`config.mk`:
```
export PLATFORM = ihp-sg13g2
export DESIGN_NAME = serial_deserializer
export DESIGN_NICKNAME = d
export VERILOG_FILES = /design/src/rtl/serial_deserializer.sv
export SDC_FILE = /design/constraint.sdc
export NUM_CORES = 1
export LEC_CHECK = 0
export BUFFER_PORTS_ARGS = -buffer_cell sg13g2_buf_2
export CAP_MARGIN = 20
export CORE_AREA = 20 20 83 86
export CTS_CLUSTER_DIAMETER = 60
export CTS_CLUSTER_SIZE = 6
export DETAILED_ROUTE_END_ITERATION = 6
export DIE_AREA = 0 0 103 106
export GPL_TIMING_DRIVEN = 0
export PLACE_DENSITY = 0.62
export SYNTH_ARGS = -nofsm -noshare
export SYNTH_HDL_FRONTEND = slang
export SYNTH_SLANG_ARGS = --single-unit
```
`constraint.sdc`:
```
create_clock -name CLK -period 3.2 [get_ports CLK]
set_input_delay 0.64 -clock CLK [delete_from_list [all_inputs] [get_ports CLK]]
set_output_delay 0.64 -clock CLK [all_outputs]
set_load 0.01 [all_outputs]
```
`src/rtl/serial_deserializer.sv`:
```
// Multi-lane serial-to-parallel deserializer with bit framing and a valid/ready holding register.
// A completed word is in Q at the edge that takes its last bit; it is dropped and flagged in OVF if Q is still held.
module serial_deserializer #(
  parameter int WIDTH     = 8,
  parameter int LANES     = 1,
  parameter bit LSB_FIRST = 1'b0
) (
  input  logic                       CLK,
  input  logic                       RST,
  input  logic                       CE,
  input  logic [LANES-1:0]           D,
  input  logic                       FRAME,
  input  logic                       READY,
  input  logic                       OVF_CLR,
  output logic [WIDTH*LANES-1:0]     Q,
  output logic                       VALID,
  output logic                       OVF,
  output logic [$clog2(WIDTH)-1:0]   BITCNT
);

  localparam int CW = $clog2(WIDTH);

  logic [LANES-1:0][WIDTH-1:0] sr;
  logic [LANES-1:0][WIDTH-1:0] sr_nxt;
  logic                        last_bit;
  logic                        complete;
  logic                        hold_free;

  always_comb begin
    sr_nxt = sr;
    for (int i = 0; i < LANES; i++) begin
      if (LSB_FIRST)
        sr_nxt[i] = {D[i], sr[i][WIDTH-1:1]};
      else
        sr_nxt[i] = {sr[i][WIDTH-2:0], D[i]};
    end
  end

  // FRAME restarts the word, so it can never coincide with a completion (WIDTH >= 2).
  assign last_bit  = (BITCNT == CW'(WIDTH - 1));
  assign complete  = CE && !FRAME && last_bit;
  assign hold_free = !VALID || READY;

  always_ff @(posedge CLK or posedge RST) begin
    if (RST) begin
      sr     <= '0;
      BITCNT <= '0;
      Q      <= '0;
      VALID  <= 1'b0;
      OVF    <= 1'b0;
    end else begin
      if (CE) begin
        sr <= sr_nxt;
        if (FRAME)
          BITCNT <= CW'(1);
        else if (last_bit)
          BITCNT <= '0;
        else
          BITCNT <= BITCNT + CW'(1);
      end

      if (complete && hold_free) begin
        Q     <= sr_nxt;
        VALID <= 1'b1;
      end else if (VALID && READY) begin
        VALID <= 1'b0;
      end

      // A drop on the same edge as a clear leaves the flag set.
      if (complete && !hold_free)
        OVF <= 1'b1;
      else if (OVF_CLR)
        OVF <= 1'b0;
    end
  end

endmodule

```
Word-level counts from Yosys, hierarchy flattened:

Index checks and enable logic that the tools add are counted.

* register bits after elaboration: 20
* latch bits: 0
* bits in writable memories: 0
* ROM bits: 0
* input port bits: 7
* logic and storage cells: 24
* memories: 0

* add/subtract/negate cells: 1
* $mul: 0
* divide/modulo/power cells: 0
* $lt $le $gt $ge: 0
* equality and inequality tests: 1
* shifts and indexed selects: 0
* mux-type cells: 6
* bitwise logic cells: 0
* reduce and logical (&&, ||, !) cells: 11

Operators with widths (number)
* two-way mux 3 bit: 2
* logical AND 1 bit: 5
* two-way mux 1 bit: 4
* nonzero test 2 bit: 2
* adder 3 x 1 -> 3 bit, second input constant: 1
* equality test 3 bit, second input constant: 1
* zero test 1 bit: 3
* logical OR 1 bit: 1

Longest topological paths before layout:

Gate-level depths: netlist of run 1.

* depth after elaboration: 5
* gate-level depth with buffers: 4
* depth with buffers taken out: 3

Worst setup path before layout of run 1:

OpenSTA, ideal clock, no wires.

* kind: input-to-reg
* start: input FRAME
* end: register Q[0]
* library setup time: 122 ps
* arrival: 1420 ps
* required time: 3078 ps
* path slack: 1658 ps
* stages: 3
* path through: nand3b_1 > nor4_2 > mux2_1

* word-level cells in the longest chain between the ends: 4

RTL lines
* start: declaration: line 12 `input logic FRAME,`
* zero test 1 bit: line 41 `assign complete = CE && !FRAME && last_bit;`
* logical AND 1 bit (2 in series): line 41
* logical AND 1 bit: line 62 `if (complete && hold_free) begin`
* end signal: assignment: line 63 `Q <= sr_nxt;`
* end: declaration: line 15 `output logic [WIDTH*LANES-1:0] Q,`

Every way passes these cells.
A chain may end at the register's enable or synchronous reset.

Worst setup path in the final report of run 1:

Same ends and word-level chain as after synthesis.

==> impl_results.md, run 1 <==
- Metal3 GRT Util: 0.05464
- Post-route clock period utilization: 0.4998
- Final Cell Area: 1695 um^2
- TritonCTS clock tree: built
- RSZ-0062 raised after global routing: no
- IO Pins: 20
- Layout overhead on the synthesized area: 17.04%
- Register area share after synthesis: 0.6767
- Root Driver: buf_2
- Register area: 979.8 um^2
- Initial Util: 0.3837
- Setup crit start kind: input port
- Max-fanout violation count: 0
- Clock Sinks: 20
- Number of global-route vias before repair: 548
- Seq cells post-synth: 20
- Share of the synthesized area in the top cell type: 0.6767
- Diode count: 0
- Post-Place Cells: 79
- Design Power: 584.0 uW
- Die Y: 106 um
- Worst skew pair latency: 190 ps
- Remaining global-route overflow: 0
- Nets: 93
- Sw frac: 0.1699
- Synth area leaders: dfrbpq_1 (68%), mux2_1 (19%), o21ai_1 (2.5%)
- Non-Filler Instances: 84
- Avg Inst Size Synth: 25.86 um^2
- DRT Metal2 WL: 1176 um
- Leak: 137.8 nW
- Final setup violation count: 0
- H-tree levels: 2
- GRT Total Usage: 0.03111
- Fmax: 625.3 MHz
- Post-DP HPWL: 1706 um
- Status: finished, final reports clean
- DIE AREA: 10,920 um^2
- Global placement routability congestion: 0.5051
- Metal4 Use GR: 0
- Hold_buf cts: 0
- Cell-internal power: 484.7 uW
- Largest net degree at the start of global routing: 9
- Synth Cell Area: 1448 um^2
- PD cells: 344.6 nW/um^2
- Remaining antenna violation count after routing: 0
- CP endpoint kind: register
- Fin crit period: 1599 ps
- Placement Cell Area: 1649 um^2
- DRC: 0
- Fillers: 227
- Number of hold violations in the final report: 0
- Peak VDD IR: 0.002745 V
- Share of layout cells above drive strength 1: 0.3095
- Rows: 16
- Switch Pwr: 99.22 uW
- Leading area contributor after synthesis: dfrbpq_1
- Routed Metal3 length: 1003 um
- Iter 0 DRT Violations: 16
- Max Buffers Root-to-Sink: 2
- Core Region: 3774 um^2
- IO buf count: 19
- Vias/cell: 5.488
- Area of the multi-input gates: 439.1 um^2
- Worst EP required: 3270 ps
- First-pass GRT wire length: 3456 um
- Worst Clk Skew: 5.726 ps
- Max-cap violations: 0
- Critical-path maximum fanout: 8
- Number of cells upsized or downsized after cts: 0
- Comb power frac: 0.129
- Drt pass-1 iters: 4
- N_taps: 0
- Clock share of power: 0.137
- Die W: 103 um
- Sequential power share: 0.733
- Post-route setup TNS: 0 ps
- Metal4 wire len: 35 um
- Final count of pins violating max slew: 0
- Max_slew headroom: 0.7947
- Setup repair bufs after CTS: 0
- Worst-Margin Slew: 514.9 ps
- Setup ws final: 1601 ps
- Routed len/inst: 26.36 um
- Path type of the worst min-delay path: reg -> reg
- GRT busiest layer: Metal2
- Final wirelength: 2214 um
- Synth unique cells: 15
- Initial antenna violation count: 0
- Net Count, Synth: 63
- Num CTS Buffers: 5
- Cell count after synthesis: 56
- Reg clk slew, reported paths: 60 ps
- Vias: 461
- Critical Path AT: 1670 ps
- Ys Warns: 1
- Metal2 global-route usage: 0.07218
- Kind of critical path: in -> reg
- Placement Setup Slack: 1365 ps
## flip-flops by register name (all words and copies together), names as in the netlist
register	cells
VALID	1
sr	7
Q	8
OVF	1
BITCNT	3
## final timing paths
kind                            slack [ps]   end  startpoint  cells after the start
worst max-delay path                  1600  Q[0]       FRAME                      4
worst min-delay path                   300   OVF         OVF                      2
worst max register to register        1880  Q[0]   BITCNT[0]                      3
worst min register to register         300   OVF         OVF                      2
max in group asynchronous             2090  Q[2]         RST                      4
min in group asynchronous              810   OVF         RST                      3
## routing by layer
metal / part of all wire / up-vias
Metal4: 0.016 / 0
Metal2: 0.53 / 190
Metal1: - / 268
Metal3: 0.45 / 3
Metal5: 0 / -
## critical path, cell delays in order
cell and delay (ps):
buf_2 70, nand3b_1 220, nor4_2 490, mux2_1 260
## cells by family after synthesis
kind of cell | count (synthesis) | share of synthesized area
compound gates | 6 | 0.04010
buf+inv | 5 | 0.02005
flops | 20 | 0.6767
mux | 15 | 0.1880
simple gates | 10 | 0.07519
## placed cells by master (no fill, tap or decap)
| cell | n |
|---|---|
| nor2b_1 | 1 |
| dfrbpq_1 | 20 |
| inv_1 | 4 |
| or3_2 | 1 |
| nand2_1 | 2 |
| nand2b_1 | 2 |
| a21o_1 | 1 |
| nor3_1 | 1 |
| nor4_2 | 1 |
| buf_1 | 5 |
| buf_2 | 24 |
| mux2_1 | 15 |
| nand3b_1 | 1 |
| a21oi_1 | 1 |
| or2_1 | 1 |
| o21ai_1 | 4 |
## area by class of cell
type	count	share of cell area
sequential	20	0.5782
buffer	1	0.004283
timing repair buffer	23	0.1188
clock buffer	5	0.02677
inverter	4	0.01285
multi-input combinational	31	0.2591
## power groups by stage
stage / registers, mW / logic [mW] / clock network, mW
6_report: 0.428 / 0.0756 / 0.0801
4_1_cts: 0.429 / 0.0780 / 0.0828
3_3_place_gp: 0.434 / 0.0756 / 0
3_5_place_dp: 0.435 / 0.0780 / 0
2_1_floorplan: 0.436 / 0.0362 / 0
5_1_grt: 0.433 / 0.0835 / 0.0897
## synth_stat cells
master	number
dfrbpq_1	20
mux2_1	15
inv_1	4
o21ai_1	4
nand2_1	2
nand2b_1	2
a21o_1	1
a21oi_1	1
buf_1	1
nand3b_1	1
nor2b_1	1
nor3_1	1
nor4_2	1
or2_1	1
or3_2	1
## stage by stage
stage,hold WS [ps],util
finish,301.4,0.4490
detailed placement,285.2,0.4370
global route,328.3,0.4490
floorplan,291.7,-
global placement,280.0,0.4293
CTS,302.9,0.4490
Power figures use the tool's default switching activity.
==> run 2, diff against run 1 <==
--- a/config.mk
+++ b/config.mk
@@ -5,6 +5,7 @@
 export SDC_FILE = /design/constraint.sdc
 export NUM_CORES = 1
 export LEC_CHECK = 0
+export ABC_AREA = 1
 export BUFFER_PORTS_ARGS = -buffer_cell sg13g2_buf_2
 export CAP_MARGIN = 20
 export CORE_AREA = 20 20 83 86
@@ -13,7 +14,7 @@
 export DETAILED_ROUTE_END_ITERATION = 6
 export DIE_AREA = 0 0 103 106
 export GPL_TIMING_DRIVEN = 0
-export PLACE_DENSITY = 0.62
+export PLACE_DENSITY = 0.64
 export SYNTH_ARGS = -nofsm -noshare
 export SYNTH_HDL_FRONTEND = slang
 export SYNTH_SLANG_ARGS = --single-unit
==> constraint.sdc (replaced) <==
create_clock -name CLK -period 1.6 [get_ports CLK]
set_input_delay 0.32 -clock CLK [delete_from_list [all_inputs] [get_ports CLK]]
set_output_delay 0.32 -clock CLK [all_outputs]
set_load 0.01 [all_outputs]
==> impl_results.md, run 2 <==
- Status: finished, final reports clean (unchanged)
- Share of layout cells above drive strength 1: 0.2752 (was 0.3095)
- GRT Total Usage: 0.03786 (was 0.03111)
- Seq cells post-synth: 20 (unchanged)
- Core Region: 3774 um^2 (unchanged)
- Final Core Density: 0.4736 (was 0.4490)
- Reg clk slew, reported paths: 60 ps (about the same)
- Kind of critical path: reg -> reg (was in -> reg)
- Max reg flops: 8 (unchanged)
- Die Y: 106 um (unchanged)
- Critical Path AT: 1070 ps (was 1670 ps)
- Iter 0 DRT Violations: 33 (was 16)
- Avg Inst Size Synth: 19.47 um^2 (was 25.86 um^2)
- Post-DP HPWL: 2065 um (was 1706 um)
- Leading registers by flop count: Q (8), sr (7), BITCNT (3) (unchanged)
- Max_slew headroom: 0.9060 (was 0.7947)
- N_taps: 0 (unchanged)
- Most frequent cells in the layout: buf_2 (25), dfrbpq_1 (20), nand2_1 (19) (was buf_2 (24), dfrbpq_1 (20), mux2_1 (15))
- Synth unique cells: 16 (was 15)
- Vias/cell: 5.798 (was 5.488)
- Max-cap violations: 0 (unchanged)
- Fmax: 1013 MHz
- Diode count: 0 (unchanged)
- Vias: 632 (was 461)
- Setup repair bufs after CTS: 0 (unchanged)
- PD cells: 727.7 nW/um^2 (was 344.6 nW/um^2)
- Post-route setup TNS: 0 ps (unchanged)
- Post-route clock period utilization: 0.6169
- Synth Cell Area: 1519 um^2 (was 1448 um^2)
- Register area: 979.8 um^2 (unchanged)
- Most common cell after layout, fill and taps aside: buf_2 (unchanged)
- Remaining global-route overflow: 0 (unchanged)
- Number of hold violations in the final report: 0 (unchanged)
- Final count of pins violating max slew: 0 (unchanged)
- Initial Util: 0.4024 (was 0.3837)
- Clock Sinks: 20 (unchanged)
- Critical-path maximum fanout: 8 (unchanged)
- Final setup violation count: 0 (unchanged)
- Hold_buf cts: 0 (unchanged)
- Fin crit period: 987.0 ps
- RSZ-0062 raised after global routing: no (unchanged)
- Setup crit start kind: register (was input port)
- Net Count, Synth: 85 (was 63)
- Path type of the worst min-delay path: reg -> reg (unchanged)
- IO buf count: 19 (unchanged)
- Layout overhead on the synthesized area: 17.68% (was 17.04%)
- Num CTS Buffers: 5 (unchanged)
- Nets: 118 (was 93)
- Leading area contributor after synthesis: dfrbpq_1 (unchanged)
- Ys Warns: 1 (unchanged)
- CP endpoint kind: register (unchanged)
- Routed len/inst: 24.09 um (was 26.36 um)
- Drt pass-1 iters: 3 (was 4)
- Register area share after synthesis: 0.6452 (was 0.6767)
- Initial antenna violation count: 0 (unchanged)
- H-tree levels: 2 (unchanged)
- Largest net degree at the start of global routing: 9 (unchanged)
- Die W: 103 um (unchanged)
- DRC: 0 (unchanged)
- Worst Clk Skew: 8.386 ps (was 5.726 ps)
- Fillers: 223 (was 227)
- Root Driver: buf_2 (unchanged)
- Worst EP required: 1680 ps (was 3270 ps)
- Largest Register: Q (unchanged)
- Min Hold Slack: 290.4 ps (was 301.4 ps)
- Max-fanout violation count: 0 (unchanged)
- Rows: 16 (unchanged)
- Flop2flop setup slack: 610 ps (was 1880 ps)
- TritonCTS clock tree: built (unchanged)
- Share of the synthesized area in the top cell type: 0.6452 (was 0.6767)
- Area of the multi-input gates: 473.6 um^2 (was 439.1 um^2)
- Number of cells upsized or downsized after cts: 0 (unchanged)
- Worst skew pair latency: 200 ps (was 190 ps)
- Remaining antenna violation count after routing: 0 (unchanged)
- Final wirelength: 2626 um (was 2214 um)
- Global placement routability congestion: 0.4728 (was 0.5051)
- IO Pins: 20 (unchanged)
- Top-count cell post-synth: dfrbpq_1 (unchanged)
- Cell count after synthesis: 78 (was 56)
- First-pass GRT wire length: 4140 um (was 3456 um)
- Worst-Margin Slew: 235.6 ps (was 514.9 ps)
- Synth area leaders: dfrbpq_1 (65%), nand2_1 (9.1%), mux2_1 (6.0%) (was dfrbpq_1 (68%), mux2_1 (19%), o21ai_1 (2.5%))
- Prevailing post-synth register cell: dfrbpq_1 (unchanged)
- Leak: 132.1 nW (was 137.8 nW)
- Number of global-route vias before repair: 658 (was 548)
- Peak VDD IR: 0.006896 V (was 0.002745 V)
- Max Buffers Root-to-Sink: 2 (unchanged)
- Commonest cells in the netlist: dfrbpq_1 (20), nand2_1 (19), nand4_1 (8) (was dfrbpq_1 (20), mux2_1 (15), inv_1 (4), o21ai_1 (4))
- DIE AREA: 10,920 um^2 (unchanged)
## run 2: changes by cell type after synthesis, moves of 2 or more
| cell | change |
|---|---|
| nand2_1 | +17 |
| nand2_2 | +2 |
| mux2_1 | -10 |
| a21oi_1 | +5 |
| nand4_1 | +8 |
| nor2_1 | +3 |
| o21ai_1 | -2 |
## run 2: critical path: stages (launching register included)
cell      delay (ps)
dfrbpq_1         240
nand2_2           80
nor2b_2           80
buf_1            170
nand3_1          100
buf_4            110
nand2_1           40
nand2_1           50
## run 2: path summary, 6_finish.rpt
check,from,end,cells past startpoint
min in group asynchronous,RST,VALID,3
max reg2reg,BITCNT[0],Q[3],7
max,BITCNT[0],Q[3],7
max in group asynchronous,RST,Q[6],4
min reg2reg,Q[6],Q[6],2
min,Q[6],Q[6],2
## run 2: cells by family after synthesis
logic type,Yosys count,synth area share
buf+inv,9,0.04301
mux,5,0.05974
compound gates,8,0.04779
simple gates,36,0.2043
flops,20,0.6452
## run 2: metal layers
metal   part of all wire  vias to the layer above  track usage  wire (um)
Metal5                 0                        -            0          0
Metal4            0.0080                        0            0         21
Metal2              0.57                      288       0.1044       1509
Metal3              0.42                        4      0.05464       1094
Metal1                 -                      340            -          -
## run 2: report_power, final
| part | internal [mW] | switching [mW] |
|---|---|---|
| registers | 0.862 | 0.0538 |
| clock network | 0.0621 | 0.102 |
| logic | 0.115 | 0.105 |
| total | 1.04 | 0.261 |
## run 2: area by class of cell
class | instances | area share
Clock buffer | 5 | 0.02538
Buffer | 4 | 0.02132
Timing Repair Buffer | 26 | 0.1249
Multi-Input combinational cell | 49 | 0.2650
Sequential cell | 20 | 0.5482
Inverter | 5 | 0.01523
## run 2: stage by stage
stage          power (mW)  setup WS [ps]  cell area (um^2)  std cells
2_1_floorplan       1.031          744.4              1519         78
3_3_place_gp        1.139          546.8              1691         97
3_5_place_dp        1.156          475.3              1742        104
4_1_cts             1.314          624.5              1787        109
5_1_grt             1.363          522.6              1787        109
6_report            1.300          613.0              1787        109
==> run 3, diff against run 2 <==
--- a/config.mk
+++ b/config.mk
@@ -5,7 +5,7 @@
 export SDC_FILE = /design/constraint.sdc
 export NUM_CORES = 1
 export LEC_CHECK = 0
-export ABC_AREA = 1
+export ABC_AREA = 0
 export BUFFER_PORTS_ARGS = -buffer_cell sg13g2_buf_2
 export CAP_MARGIN = 20
 export CORE_AREA = 20 20 83 86
@@ -14,7 +14,7 @@
 export DETAILED_ROUTE_END_ITERATION = 6
 export DIE_AREA = 0 0 103 106
 export GPL_TIMING_DRIVEN = 0
-export PLACE_DENSITY = 0.64
+export PLACE_DENSITY = 0.62
 export SYNTH_ARGS = -nofsm -noshare
 export SYNTH_HDL_FRONTEND = slang
 export SYNTH_SLANG_ARGS = --single-unit
==> constraint.sdc (replaced) <==
create_clock -name CLK -period 1.02 [get_ports CLK]
set_input_delay 0.204 -clock CLK [delete_from_list [all_inputs] [get_ports CLK]]
set_output_delay 0.204 -clock CLK [all_outputs]
set_load 0.01 [all_outputs]
==> impl_results.md, run 3 (same netlist as run 1, synthesis figures left out) <==
- Die Y: 106 um (unchanged)
- Global placement routability congestion: 0.4968 (was 0.4728)
- Critical-path maximum fanout: 5 (was 8)
- Number of global-route vias before repair: 539 (was 658)
- Setup ws final: 103.2 ps (was 613.0 ps)
- IO buf count: 19 (unchanged)
- TritonCTS clock tree: built (unchanged)
- Worst skew pair latency: 200 ps (about the same)
- Drt pass-1 iters: 4 (was 3)
- PD cells: 1069 nW/um^2 (was 727.7 nW/um^2)
- Root Driver: buf_2 (unchanged)
- Sw frac: 0.1729 (was 0.2007)
- Worst R2R Start: BITCNT[0] (unchanged)
- Post-DP HPWL: 1711 um (was 2065 um)
- GRT Total Usage: 0.03217 (was 0.03786)
- Final wirelength: 2256 um (was 2626 um)
- Comb power frac: 0.127 (was 0.170)
- Leak: 137.3 nW (was 132.1 nW)
- Cell-internal power: 1.555 mW (was 1.039 mW)
- Post-route clock period utilization: 0.8988 (was 0.6169)
- Num CTS Buffers: 5 (unchanged)
- Remaining antenna violation count after routing: 0 (unchanged)
- Worst-Margin Slew: 220.5 ps (was 235.6 ps)
- Vias/cell: 5.378 (was 5.798)
- Switch Pwr: 325.1 uW (was 261.0 uW)
- N_taps: 0 (unchanged)
- Largest net degree at the start of global routing: 9 (unchanged)
- Hold_buf cts: 0 (unchanged)
- Largest Register: Q (unchanged)
- Initial antenna violation count: 0 (unchanged)
- Remaining global-route overflow: 0 (unchanged)
- Vias: 484 (was 632)
- Placement Setup Slack: -365.9 ps (was 475.3 ps)
- Placement Cell Area: 1651 um^2 (was 1742 um^2)
- Final count of pins violating max slew: 0 (unchanged)
- H-tree levels: 2 (unchanged)
- Fmax: 1091 MHz (was 1013 MHz)
- Reg clk slew, reported paths: 60 ps (about the same)
- Nets: 96 (was 118)
- Most frequent cells in the layout: buf_2 (25), dfrbpq_1 (19), mux2_1 (15) (was buf_2 (25), dfrbpq_1 (20), nand2_1 (19))
- DRC: 0 (unchanged)
- Max-cap violations: 0 (unchanged)
- Sequential power share: 0.714 (was 0.704)
- Non-Filler Instances: 90 (was 109)
- Final setup violation count: 0 (unchanged)
- Rows: 16 (unchanged)
- Final Core Density: 0.4659 (was 0.4736)
- CP startpoint: BITCNT[0] (unchanged)
- Worst hold start: OVF_CLR (was Q[6])
- RSZ-0062 raised after global routing: no (unchanged)
- Fillers: 212 (was 223)
- Die W: 103 um (unchanged)
- Diode count: 0 (unchanged)
- First-pass GRT wire length: 3448 um (was 4140 um)
- Most common cell after layout, fill and taps aside: buf_2 (unchanged)
- Max-fanout violation count: 0 (unchanged)
- Kind of critical path: reg -> reg (unchanged)
- Status: finished, final reports clean (unchanged)
- Critical Path AT: 1000 ps (was 1070 ps)
- Share of layout cells above drive strength 1: 0.3222 (was 0.2752)
- DIE AREA: 10,920 um^2 (unchanged)
- Number of hold violations in the final report: 0 (unchanged)
- Post-Place Cells: 79 (was 104)
- Peak VDD IR: 0.005175 V (was 0.006896 V)
- Setup crit start kind: register (unchanged)
- Design Power: 1.880 mW (was 1.300 mW)
- Min Hold Slack: 191.7 ps (was 290.4 ps)
- Path type of the worst min-delay path: in -> reg (was reg -> reg)
- Number of cells upsized or downsized after cts: 0 (unchanged)
- Core Region: 3774 um^2 (unchanged)
- Clock share of power: 0.158 (was 0.126)
- Post-route setup TNS: 0 ps (unchanged)
- Initial Util: 0.3837 (was 0.4024)
- Layout overhead on the synthesized area: 21.43% (was 17.68%)
- Max reg flops: 8 (unchanged)
- Fin crit period: 916.8 ps (was 987.0 ps)
- Routed len/inst: 25.07 um (was 24.09 um)
- Clock Sinks: 20 (unchanged)
- Max Buffers Root-to-Sink: 2 (unchanged)
- IO Pins: 20 (unchanged)
- Worst EP required: 1100 ps (was 1680 ps)
- Max_slew headroom: 0.9121 (was 0.9060)
- Leading registers by flop count: Q (8), sr (7), BITCNT (3) (unchanged)
- Iter 0 DRT Violations: 13 (was 33)
- Final Cell Area: 1758 um^2 (was 1787 um^2)
- Worst Clk Skew: 5.346 ps (was 8.386 ps)
- CP endpoint kind: register (unchanged)
-- run 3: cell count changes in the layout (fill, tap and decap cells not counted), sizes merged, moves of 2 or more --
cell | previous run | this run
mux2 | 5 | 15
nand4 | 8 | 0
nand2 | 21 | 2
o21ai | 2 | 4
a21oi | 6 | 1
nor2 | 4 | 0
-- run 3: area by class of cell --
class | count | area, um^2 | area share
flip-flops and latches | 20 | 981.6 | 0.5583
clock buffers | 8 | 67.13 | 0.03818
inverters | 4 | 21.77 | 0.01238
plain buffers | 1 | 7.258 | 0.004128
multi-input cells | 31 | 439.1 | 0.2497
repair buffers | 26 | 241.3 | 0.1373
-- run 3: worst paths after layout --
check	cells past startpoint	slack, ps	end
setup / recovery	4	100	Q[0]
hold / removal	3	190	OVF
setup reg to reg	4	100	Q[0]
hold reg to reg	2	290	OVF
max in group asynchronous	4	360	Q[1]
min in group asynchronous	3	360	sr[6]
-- run 3: worst max-delay path: stages, from the launching register on --
cell and delay, ps:
dfrbpq_2 220, nand3b_1 130, nor4_2 160, buf_2 140, mux2_1 160
-- run 3: power by group through the flow --
stage / Combinational [mW] / Clock (mW) / Sequential [mW]
after floorplan: 0.114 / 0 / 1.37
after global placement: 0.237 / 0 / 1.36
after detailed placement: 0.246 / 0 / 1.36
after CTS: 0.248 / 0.305 / 1.35
after global routing: 0.269 / 0.337 / 1.36
final: 0.240 / 0.298 / 1.34
-- run 3: routing by layer --
metal   routed length, um  track usage
Metal2               1197      0.07954
Metal3               1033      0.05300
Metal4                 26            0
Metal5                  0            0
-- run 3: what timing repair did --
| action | CTS | global route |
|---|---|---|
| pin swaps | 2 | 1 |
| setup buffers | 3 | 0 |
| endpoints found under the setup margin | 8 | 2 |
